### config.mk
export PLATFORM = ihp-sg13g2
export DESIGN_NAME = vend_ctrl
export DESIGN_NICKNAME = d
export VERILOG_FILES = /design/src/rtl/vend_pkg.sv /design/src/rtl/vend_ctrl.sv
export SDC_FILE = /design/constraint.sdc
export NUM_CORES = 1
export LEC_CHECK = 0
export ABC_AREA = 1
export BUFFER_PORTS_ARGS = -buffer_cell sg13g2_buf_1
export CORE_AREA = 18 18 81 84
export DETAILED_ROUTE_END_ITERATION = 7
export DIE_AREA = 0 0 99 102
export SYNTH_ARGS = -nofsm -noshare
export SYNTH_HDL_FRONTEND = slang
export SYNTH_SLANG_ARGS = --single-unit
### constraint.sdc
create_clock -name clk -period 0.9 [get_ports clk]
set_input_delay 0.045 -clock clk [delete_from_list [all_inputs] [get_ports clk]]
set_output_delay 0.045 -clock clk [all_outputs]
set_load 0.02 [all_outputs]
### src/rtl/vend_pkg.sv
// Shared types for the vending controller: FSM state encoding and coin codes.
package vend_pkg;

   typedef enum logic [1:0] {
      IDLE     = 2'd0,
      COLLECT  = 2'd1,
      DISPENSE = 2'd2,
      CHANGE   = 2'd3
   } vend_state_t;

   localparam logic [1:0] COIN_NONE = 2'b00;
   localparam logic [1:0] COIN_LO   = 2'b01;
   localparam logic [1:0] COIN_HI   = 2'b10;
   localparam logic [1:0] COIN_BAD  = 2'b11;

endpackage

### src/rtl/vend_ctrl.sv
// Vending controller: credit accumulation, held dispense request, unit-by-unit refund.
// Optional VEND_CHANGE_EN enables the CHANGE state and cancel refunds; otherwise leftover credit carries over.
module vend_ctrl
   import vend_pkg::*;
#(
   parameter int PRICE_UNITS   = 3,
   parameter int COIN_HI_UNITS = 2,
   localparam int CREDIT_W     = $clog2(PRICE_UNITS + COIN_HI_UNITS)
) (
   input  logic                clk,
   input  logic                rst,
   input  logic [1:0]          coin,
   input  logic                cancel,
   input  logic                take,
   output logic                dispense,
   output logic                change_pulse,
   output logic                coin_reject,
   output logic [CREDIT_W-1:0] credit
);

   localparam logic [CREDIT_W-1:0] PRICE_U = CREDIT_W'(PRICE_UNITS);
   localparam logic [CREDIT_W-1:0] HI_U    = CREDIT_W'(COIN_HI_UNITS);
   localparam logic [CREDIT_W-1:0] ONE_U   = CREDIT_W'(1);

   vend_state_t         r_state;
   logic [CREDIT_W-1:0] r_credit;
   logic                r_coin_reject;

   logic [CREDIT_W-1:0] w_coin_units;
   logic [CREDIT_W-1:0] w_credit_sum;
   logic [CREDIT_W-1:0] w_credit_rem;
   logic                w_cancel;

   assign w_coin_units = (coin == COIN_HI) ? HI_U : ONE_U;
   assign w_credit_sum = r_credit + w_coin_units;
   assign w_credit_rem = r_credit - PRICE_U;

`ifdef VEND_CHANGE_EN
   assign w_cancel = cancel && (r_state == COLLECT);
`else
   assign w_cancel = 1'b0;
`endif

   always_ff @(posedge clk) begin
      if (rst) begin
         r_state       <= IDLE;
         r_credit      <= '0;
         r_coin_reject <= 1'b0;
      end else begin
         r_coin_reject <= 1'b0;
         case (r_state)
            IDLE, COLLECT: begin
               if (w_cancel) begin
                  // cancel wins: any coin arriving alongside is handed back
                  r_state       <= CHANGE;
                  r_coin_reject <= (coin != COIN_NONE);
               end else if (coin == COIN_BAD) begin
                  r_coin_reject <= 1'b1;
               end else if (coin != COIN_NONE) begin
                  r_credit <= w_credit_sum;
                  r_state  <= (w_credit_sum >= PRICE_U) ? DISPENSE : COLLECT;
               end
            end
            DISPENSE: begin
               r_coin_reject <= (coin != COIN_NONE);
               if (take) begin
                  r_credit <= w_credit_rem;
`ifdef VEND_CHANGE_EN
                  r_state  <= (w_credit_rem != '0) ? CHANGE : IDLE;
`else
                  // a high coin worth more than the price can leave enough for another item
                  if (w_credit_rem >= PRICE_U)
                     r_state <= DISPENSE;
                  else
                     r_state <= (w_credit_rem != '0) ? COLLECT : IDLE;
`endif
               end
            end
`ifdef VEND_CHANGE_EN
            CHANGE: begin
               r_coin_reject <= (coin != COIN_NONE);
               if (r_credit <= ONE_U) begin
                  r_credit <= '0;
                  r_state  <= IDLE;
               end else begin
                  r_credit <= r_credit - ONE_U;
               end
            end
`endif
            default: begin
               r_state  <= IDLE;
               r_credit <= '0;
            end
         endcase
      end
   end

   assign dispense    = (r_state == DISPENSE);
`ifdef VEND_CHANGE_EN
   assign change_pulse = (r_state == CHANGE);
`else
   assign change_pulse = 1'b0;
`endif
   assign coin_reject = r_coin_reject;
   assign credit      = r_credit;

endmodule

==> out/metrics.yaml, run 1 <==
critical_path:
  crit_type: "reg2reg"
  cp_max_fo: 6
  cp.required_ns: 0.92
  cp-end-kind: "flop"
  cpPeakStageDelay_ns: 0.21
  cp_slowest_cell: "dfrbpq_2"
  path_cells: "inv_1, nand2_2, nand3_1, nand3_1, nand2_1, nand2_2, a21oi_2"
  cp.buffers_inverters: 1
  startpoint_type: "flop"
  arrival_ns: 0.85
  crit_family: "simple AND/OR/NAND/NOR gates"
synthesis:
  synth_warnings: 1
  yosysTopAreaCell: "dfrbpq_1"
  syn_area_sq_um: 818
  avgSynthCellArea_sq_um: 12.8
  synth_cells: 64
  seq_area_frac_synth_pct: 35.9
  synthTopCellsByArea: "dfrbpq_1, nand2_1, a21oi_1"
  yosys.area.top_type_share_pct: 35.9
  ys_seq_elements: 6
  ys_types: 20
die:
  start_util_pct: 20.4
  fp.dieArea_sq_um: 10100
  die_w_microns: 99
  io_pins: 12
  placementRows: 17
  core_area_sq_um: 4010
  taps: 0
  fp.dieH_microns: 102
clock_network:
  root_buffer: "buf_2"
  clk_latency_ns: 0.14
  post-cts-setup-buffers: 0
  path_clk_slew_ns: 0.04
  h-tree-depth: 1
  clock_sinks: 6
  cts_tree: "built"
  cts-buffers-inserted: 3
  cts.path.max_buffers: 2
finish:
  final_common_cell: "buf_1"
  layout_common_cells: "buf_1, inv_1, nand2_1"
  diodes: 0
  final_util_pct: 24.8
  num-nets-final: 93
  area_delta_synth_final_pct: 21.7
  drive_above_1_share_pct: 24.7
  final_area_sq_um: 996
place:
  dp.final_hpwl_mm: 1.27
  io_buffers: 9
  place_area_sq_um: 951
  gp_congestion: 0.451
routing:
  drc: 0
  num_vias: 448
  ant_nets: 0
  avgRoutedWirePerCell_microns: 18.6
  vias_per_cell: 5.27
  drt_iter0_drc: 24
  dr.pass1.iters: 4
  routed_wl_mm: 1.58
run_status:
  status: "complete, no violations"
global_route:
  first_global_vias: 437
  track_usage_pct: 2.41
  grt_pass1_wl_mm: 2.66
  grt_overflow_total: 0
  grt_max_degree: 9
  antenna_found_initial: 0
timing:
  min_period_ns: 0.826
  rsz0062_at_grt: "true"
  whs_ns: 0.0516
  drv_fanout: 0
  fmax_mhz: 1210
  hold_viol: 0
  min_period_over_period_pct: 91.7
  fin_skew_ns: 0.0000531
  relSlewSlack_pct: 95.1
  worst_slew_pin_slew_ns: 0.122
  slew_viol_final: 0
  setup_viol: 0
  finalSetupTns_ns: 0
power_and_ir_drop:
  cellLeakagePower_nw: 188
  power_density_nw_per_um2: 1190
  max-vdd-ir-drop_mv: 3.73
hold_path:
  worstHoldPathType: "in2reg"
job:
  maxCapViolations: 0
==> power breakdown <==
| group | internal (mW) | switching (mW) | total [mW] |
|---|---|---|---|
| clock | 0.0654 | 0.0585 | 0.124 |
| sequential | 0.486 | 0.0663 | 0.552 |
| combinational | 0.207 | 0.301 | 0.508 |
| total | 0.758 | 0.426 | 1.18 |
==> kinds of logic (layout without fill, tap and decap cells) <==
kind of cell,after synthesis,after routing,share of synthesized area (%)
AO/OA/AOI/OAI,15,15,18.2
other,2,7,1.77
XOR/XNOR,1,1,1.77
buffers and inverters,12,28,12.4
flip-flops,6,6,35.9
AND/OR/NAND/NOR,28,28,29.9
==> routing by layer <==
metal / GRT usage (%) / wire length [microns]
Metal4: 0 / 32
Metal2: 6.54 / 871
Metal3: 3.42 / 680
Metal5: 0 / 0
==> area by class of cell <==
cell class	count	area (sq um)
fillers	304	3010
tie cells	7	50.8
repair buffers	15	127
flip-flops and latches	6	301
inverters	10	70.8
multi-input cells	44	419
clock buffers	3	27.2
==> final timing paths <==
kind | start | endpoint | slack [ns] | depth (start not counted)
worst max-delay path | credit[0] | r_state[1] | 0.07 | 7
worst min-delay path | rst | r_state[1] | 0.05 | 2
worst max register to register | credit[0] | r_state[1] | 0.07 | 7
worst min register to register | r_state[0] | r_state[0] | 0.35 | 2
==> cells in the mapped netlist <==
cell type  instances
nand3_1            5
nor3_1             3
a21oi_1            6
buf_8              1
a22oi_1            2
a21o_1             1
tielo              1
inv_4              3
dfrbpq_1           6
tiehi              1
buf_1              1
inv_1              7
nor3_2             1
nor2_1             6
o21ai_1            5
xor2_1             1
a21oi_2            1
nand2_1            8
nand2_2            1
nor2_2             4
==> sequential cells by signal, summed over array words and instances, names as in the netlist <==
name and flops:
credit 3, r_state 2, coin_reject 1
==> metrics by stage <==
step | instances | total power [mW] | setup slack, ns
CTS | 85 | 1.17 | 0.00514
global placement | 82 | 1.03 | 0.0449
global route | 85 | 1.28 | -0.0185
detailed placement | 82 | 1.04 | 0.0178
floorplan | 69 | 0.897 | 0.0210
finish | 85 | 1.18 | 0.0743
==> timing repair <==
item / 4_1_cts / 5_1_grt
endpoints found under the setup margin: 0 / 5
resized for setup: 0 / 6
hold buffers: 0 / 0
No activity file was read; power rests on OpenSTA's default activity.
==> run 2, diff against run 1 <==
--- a/config.mk
+++ b/config.mk
@@ -6,7 +6,7 @@
 export NUM_CORES = 1
 export LEC_CHECK = 0
 export ABC_AREA = 1
-export BUFFER_PORTS_ARGS = -buffer_cell sg13g2_buf_1
+export BUFFER_PORTS_ARGS = -buffer_cell sg13g2_buf_4
 export CORE_AREA = 18 18 81 84
 export DETAILED_ROUTE_END_ITERATION = 7
 export DIE_AREA = 0 0 99 102
==> out/metrics.yaml, run 2 (same netlist as run 1, synthesis figures left out) <==
finish:
  diodes: 0  # unchanged
  finalNonFillerCells: 92  # was 85
  seqCellArea_sq_um: 299  # was 301 sq um
  multi_input_area_sq_um: 425  # was 419 sq um
  drive_above_1_share_pct: 32.6  # was 24.7%
  final_util_pct: 27.8  # was 24.8%
  largest_register_ffs: 3  # unchanged
  final_common_cell: "buf_1"  # unchanged
  area_delta_synth_final_pct: 36.4  # was 21.7%
  final_area_sq_um: 1120  # was 996 sq um
  layout_common_cells: "buf_1, buf_4, nand2_1"  # was buf_1, inv_1, nand2_1
  fillers: 290  # was 304
  num-nets-final: 100  # was 93
hold_path:
  hp-start: "rst"  # unchanged
  holdPathStages: 2  # unchanged
  hold_end: "r_state[1]"  # unchanged
  worstHoldPathType: "in2reg"  # unchanged
routing:
  routed_wl_mm: 1.62  # was 1.58 mm
  drt_iter0_drc: 51  # was 24
  dr.pass1.iters: 4  # unchanged
  drc: 0  # unchanged
  ant_nets: 0  # unchanged
  wl_metal3_microns: 607  # was 680 microns
  vias_per_cell: 4.95  # was 5.27
  avgRoutedWirePerCell_microns: 17.6  # was 18.6 microns
  metal2_length_microns: 983  # was 871 microns
  wl_metal4_microns: 30  # was 32 microns
  num_vias: 455  # was 448
place:
  io_buffers: 9  # unchanged
  dp.final_hpwl_mm: 1.27  # about the same
  place_ws_ns: 0.00617  # was 0.0178 ns
  gp_congestion: 0.451  # unchanged
  dp_cells: 83  # was 82
  place_area_sq_um: 1020  # was 951 sq um
critical_path:
  cp-end-kind: "flop"  # unchanged
  arrival_ns: 0.91  # was 0.85 ns
  r2r_setup_slack_ns: 0.02  # was 0.07 ns
  r2r_start: "r_state[1]"  # was credit[0]
  cpPeakStageDelay_ns: 0.21  # about the same
  rr_worst_depth: 8  # was 7
  cp_slowest_cell: "dfrbpq_2"  # unchanged
  worst_path_most_repeated_cell: "nor2_2"
  crit_type: "reg2reg"  # unchanged
  rr_endpoint: "r_state[0]"  # was r_state[1]
  cp.required_ns: 0.93  # was 0.92 ns
  cp_max_fo: 8  # was 6
  startpoint_type: "flop"  # unchanged
  path_cells: "inv_4, nor2_2, inv_4, nor2_2, nor2_2, buf_8, o21ai_1, a21oi_2"  # was inv_1, nand2_2, nand3_1, nand3_1, nand2_1, nand2_2, a21oi_2
timing:
  setup_viol: 0  # unchanged
  worst_slew_pin_slew_ns: 0.137  # was 0.122 ns
  min_period_ns: 0.876  # was 0.826 ns
  setup_slack_ns: 0.0241  # was 0.0743 ns
  slew_viol_final: 0  # unchanged
  fmax_mhz: 1140  # was 1210 MHz
  fin_skew_ns: 0.000823  # was 0.0000531 ns
  drv_fanout: 0  # unchanged
  rsz0062_at_grt: "true"  # unchanged
  hold_viol: 0  # unchanged
  relSlewSlack_pct: 94.5  # was 95.1%
  min_period_over_period_pct: 97.3  # was 91.7%
power_and_ir_drop:
  power_density_nw_per_um2: 1140  # was 1190 nW/um^2
  cellLeakagePower_nw: 184  # was 188 nW
  power_mw: 1.28  # was 1.18 mW
  max-vdd-ir-drop_mv: 8.13  # was 3.73 mV
global_route:
  grt_max_degree: 9  # unchanged
  track_usage_pct: 2.41  # unchanged
  grt_overflow_total: 0  # unchanged
  first_global_vias: 443  # was 437
  grt_pass1_wl_mm: 2.61  # was 2.66 mm
  antenna_found_initial: 0  # unchanged
clock_network:
  cts-hold-fix-buffers: 0  # unchanged
  cts.path.max_buffers: 2  # unchanged
  clock_sinks: 6  # unchanged
  path_clk_slew_ns: 0.04  # about the same
  cts-buffers-inserted: 3  # unchanged
  cts_tree: "built"  # unchanged
  root_buffer: "buf_2"  # unchanged
  clk_latency_ns: 0.15  # was 0.14 ns
  h-tree-depth: 1  # unchanged
run_status:
  status: "complete, no violations"  # unchanged
die:
  core_area_sq_um: 4010  # unchanged
  start_util_pct: 20.4  # unchanged
  placementRows: 17  # unchanged
  die_w_microns: 99  # unchanged
  taps: 0  # unchanged
  fp.dieH_microns: 102  # unchanged
  fp.dieArea_sq_um: 10100  # unchanged
  io_pins: 12  # unchanged
job:
  maxCapViolations: 0  # unchanged
[run 2: worst max-delay path by stage]
stage / to / slack, ns / cells after the start / from
4_1_cts: r_state[0] / 0.005 / 5 / credit[0]
2_1_floorplan: credit[0] / 0.02 / 7 / r_state[1]
3_3_place_gp: r_state[1] / 0.05 / 7 / credit[0]
5_1_grt: r_state[0] / -0.05 / 8 / r_state[1]
6_report: r_state[0] / 0.02 / 8 / r_state[1]
3_5_place_dp: r_state[0] / 0.006 / 5 / credit[0]
[run 2: per-stage QoR]
step           TNS (ns)  hold WS (ns)
6_report              0        0.0269
5_1_grt         -0.0729        0.0138
4_1_cts               0        0.0234
3_5_place_dp          0         0.182
3_3_place_gp          0         0.180
2_1_floorplan         0        0.0949
[run 2: power breakdown]
group | internal [mW] | switching, mW
Sequential | 0.483 | 0.0658
Clock | 0.0654 | 0.0614
Combinational | 0.276 | 0.324
[run 2: timing repair]
action	4_1_cts	5_1_grt
pin swaps	0	4
setup endpoints to repair	1	5
setup buffers	1	5
gates resized for setup	0	7
endpoints found under the hold margin	0	0
[run 2: cell type report]
cell class | count | area share [%]
Timing Repair Buffer | 22 | 21.6
Tie cell | 7 | 4.55
Sequential cell | 6 | 26.8
Multi-Input combinational cell | 44 | 38.0
Clock buffer | 3 | 2.44
Inverter | 10 | 6.50
[run 2: layer usage]
| metal | vias to the layer above | part of all wire [%] | track usage [%] |
|---|---|---|---|
| Metal3 | 8 | 37 | 3.20 |
| Metal1 | 263 | - | - |
| Metal4 | 0 | 1.9 | 0 |
| Metal5 | - | 0 | 0 |
| Metal2 | 184 | 61 | 6.82 |
[run 2: worst max-delay path: cells and delay by family, from the launching register on]
family / cells / cell delay [ns]
AOI/OAI and AO/OA: 2 / 0.18
DFF: 1 / 0.21
and+or+nand+nor: 3 / 0.20
buffers and inverters: 3 / 0.18
==> run 3, diff against run 2 <==
==> constraint.sdc (replaced) <==
create_clock -name clk -period 1 [get_ports clk]
set_input_delay 0.05 -clock clk [delete_from_list [all_inputs] [get_ports clk]]
set_output_delay 0.05 -clock clk [all_outputs]
set_load 0.02 [all_outputs]
==> out/metrics.yaml, run 3 (same netlist as run 1, synthesis figures left out) <==
run_status:
  status: "complete, no violations"  # unchanged
clock_network:
  root_buffer: "buf_2"  # unchanged
  cts.path.max_buffers: 2  # unchanged
  cts_tree: "built"  # unchanged
  clk_latency_ns: 0.14  # was 0.15 ns
  cts-hold-fix-buffers: 0  # unchanged
  path_clk_slew_ns: 0.04  # about the same
  cts-buffers-inserted: 3  # unchanged
  h-tree-depth: 1  # unchanged
  clock_sinks: 6  # unchanged
critical_path:
  startpoint_type: "flop"  # unchanged
  worst_path_most_repeated_cell: "nor2_2"  # unchanged
  cp-end-kind: "flop"  # unchanged
  crit_family: "flip-flops"  # unchanged
  cp_slowest_cell: "dfrbpq_1"  # was dfrbpq_2
  cp_max_fo: 6  # was 8
  arrival_ns: 0.91  # about the same
  cpPeakStageDelay_ns: 0.24  # was 0.21 ns
  crit_type: "reg2reg"  # unchanged
  path_cells: "inv_4, nor2_2, inv_4, nor2_2, nor2_2, buf_8, inv_4, nor2_2, a21oi_1"  # was inv_4, nor2_2, inv_4, nor2_2, nor2_2, buf_8, o21ai_1, a21oi_2
  cp.required_ns: 1.02  # was 0.93 ns
  cp.buffers_inverters: 4  # was 3
finish:
  finalNonFillerCells: 83  # was 92
  num-nets-final: 91  # was 100
  drive_above_1_share_pct: 28.9  # was 32.6%
  final_area_sq_um: 1030  # was 1120 sq um
  multi_input_area_sq_um: 408  # was 425 sq um
  fillers: 286  # was 290
  area_delta_synth_final_pct: 25.7  # was 36.4%
  layout_common_cells: "buf_4, nand2_1, inv_1"  # was buf_1, buf_4, nand2_1
  largest_register_ffs: 3  # unchanged
  final_util_pct: 25.7  # was 27.8%
  final_common_cell: "buf_4"  # was buf_1
  seqCellArea_sq_um: 296  # was 299 sq um
  diodes: 0  # unchanged
routing:
  ant_nets: 0  # unchanged
  dr.pass1.iters: 4  # unchanged
  vias_per_cell: 5.27  # was 4.95
  avgRoutedWirePerCell_microns: 17.7  # was 17.6 microns
  drt_iter0_drc: 29  # was 51
  drc: 0  # unchanged
  num_vias: 437  # was 455
  routed_wl_mm: 1.47  # was 1.62 mm
timing:
  finalSetupTns_ns: 0  # unchanged
  drv_fanout: 0  # unchanged
  rsz0062_at_grt: "false"  # was true
  fin_skew_ns: 0.00199  # was 0.000823 ns
  relSlewSlack_pct: 94.7  # was 94.5%
  fmax_mhz: 1120  # was 1140 MHz
  hold_viol: 0  # unchanged
  worst_slew_pin_slew_ns: 0.132  # was 0.137 ns
  min_period_over_period_pct: 89.3  # was 97.3%
  setup_viol: 0  # unchanged
  slew_viol_final: 0  # unchanged
  setup_slack_ns: 0.107  # was 0.0241 ns
  min_period_ns: 0.893  # was 0.876 ns
place:
  dp_cells: 78  # was 83
  gp_congestion: 0.451  # unchanged
  io_buffers: 9  # unchanged
  place_ws_ns: 0.0831  # was 0.00617 ns
  place_area_sq_um: 969  # was 1020 sq um
  dp.final_hpwl_mm: 1.20  # was 1.27 mm
global_route:
  antenna_found_initial: 0  # unchanged
  grt_overflow_total: 0  # unchanged
  grt_max_degree: 9  # unchanged
  grt_pass1_wl_mm: 2.51  # was 2.61 mm
  first_global_vias: 436  # was 443
  track_usage_pct: 2.33  # was 2.41%
hold_path:
  worstHoldPathType: "in2reg"  # unchanged
die:
  start_util_pct: 20.4  # unchanged
  fp.dieArea_sq_um: 10100  # unchanged
  taps: 0  # unchanged
  io_pins: 12  # unchanged
  placementRows: 17  # unchanged
  fp.dieH_microns: 102  # unchanged
  core_area_sq_um: 4010  # unchanged
  die_w_microns: 99  # unchanged
power_and_ir_drop:
  cellLeakagePower_nw: 191  # was 184 nW
  power_density_nw_per_um2: 1040  # was 1140 nW/um^2
  max-vdd-ir-drop_mv: 2.58  # was 8.13 mV
job:
  maxCapViolations: 0  # unchanged
run 3: cell types whose count changed in the layout (fill, tap and decap cells not counted), sizes merged:
cell  delta
buf      -9
run 3: final cells by class:
type                            count  share of cell area [%]
Clock buffer                        3                    2.65
Multi-Input combinational cell     44                    39.7
Tie cell                            7                    4.94
Timing Repair Buffer               13                    17.1
Sequential cell                     6                    28.7
Inverter                           10                    6.88
run 3: what timing repair did:
item / in CTS / in global routing
setup buffers: 0 / 2
resized for setup: 0 / 1
endpoints found under the setup margin: 0 / 3
run 3: power by group:
| group | switching [mW] | internal [mW] | total [mW] |
|---|---|---|---|
| sequential | 0.0624 | 0.429 | 0.492 |
| clock | 0.0525 | 0.0588 | 0.111 |
| combinational | 0.258 | 0.213 | 0.470 |
run 3: path summary, 6_finish.rpt:
path	from	to	slack (ns)	cells past startpoint
hold reg to reg	r_state[0]	r_state[0]	0.36	2
hold / removal	rst	r_state[1]	0.04	2
setup / recovery	r_state[1]	r_state[0]	0.11	9
setup reg to reg	r_state[1]	r_state[0]	0.11	9
run 3: metrics by stage:
stage / hold slack (ns) / power, mW
2_1_floorplan: 0.0999 / 0.807
4_1_cts: 0.0292 / 1.05
3_3_place_gp: 0.184 / 0.924
5_1_grt: 0.0273 / 1.16
3_5_place_dp: 0.186 / 0.934
6_report: 0.0352 / 1.07
run 3: metal layers:
metal   part of all wire [%]  GRT usage (%)  routed length (microns)
Metal2                    54           6.25                      792
Metal4                   3.1         0.0940                       45
Metal5                     0              0                        0
Metal3                    43           3.27                      627
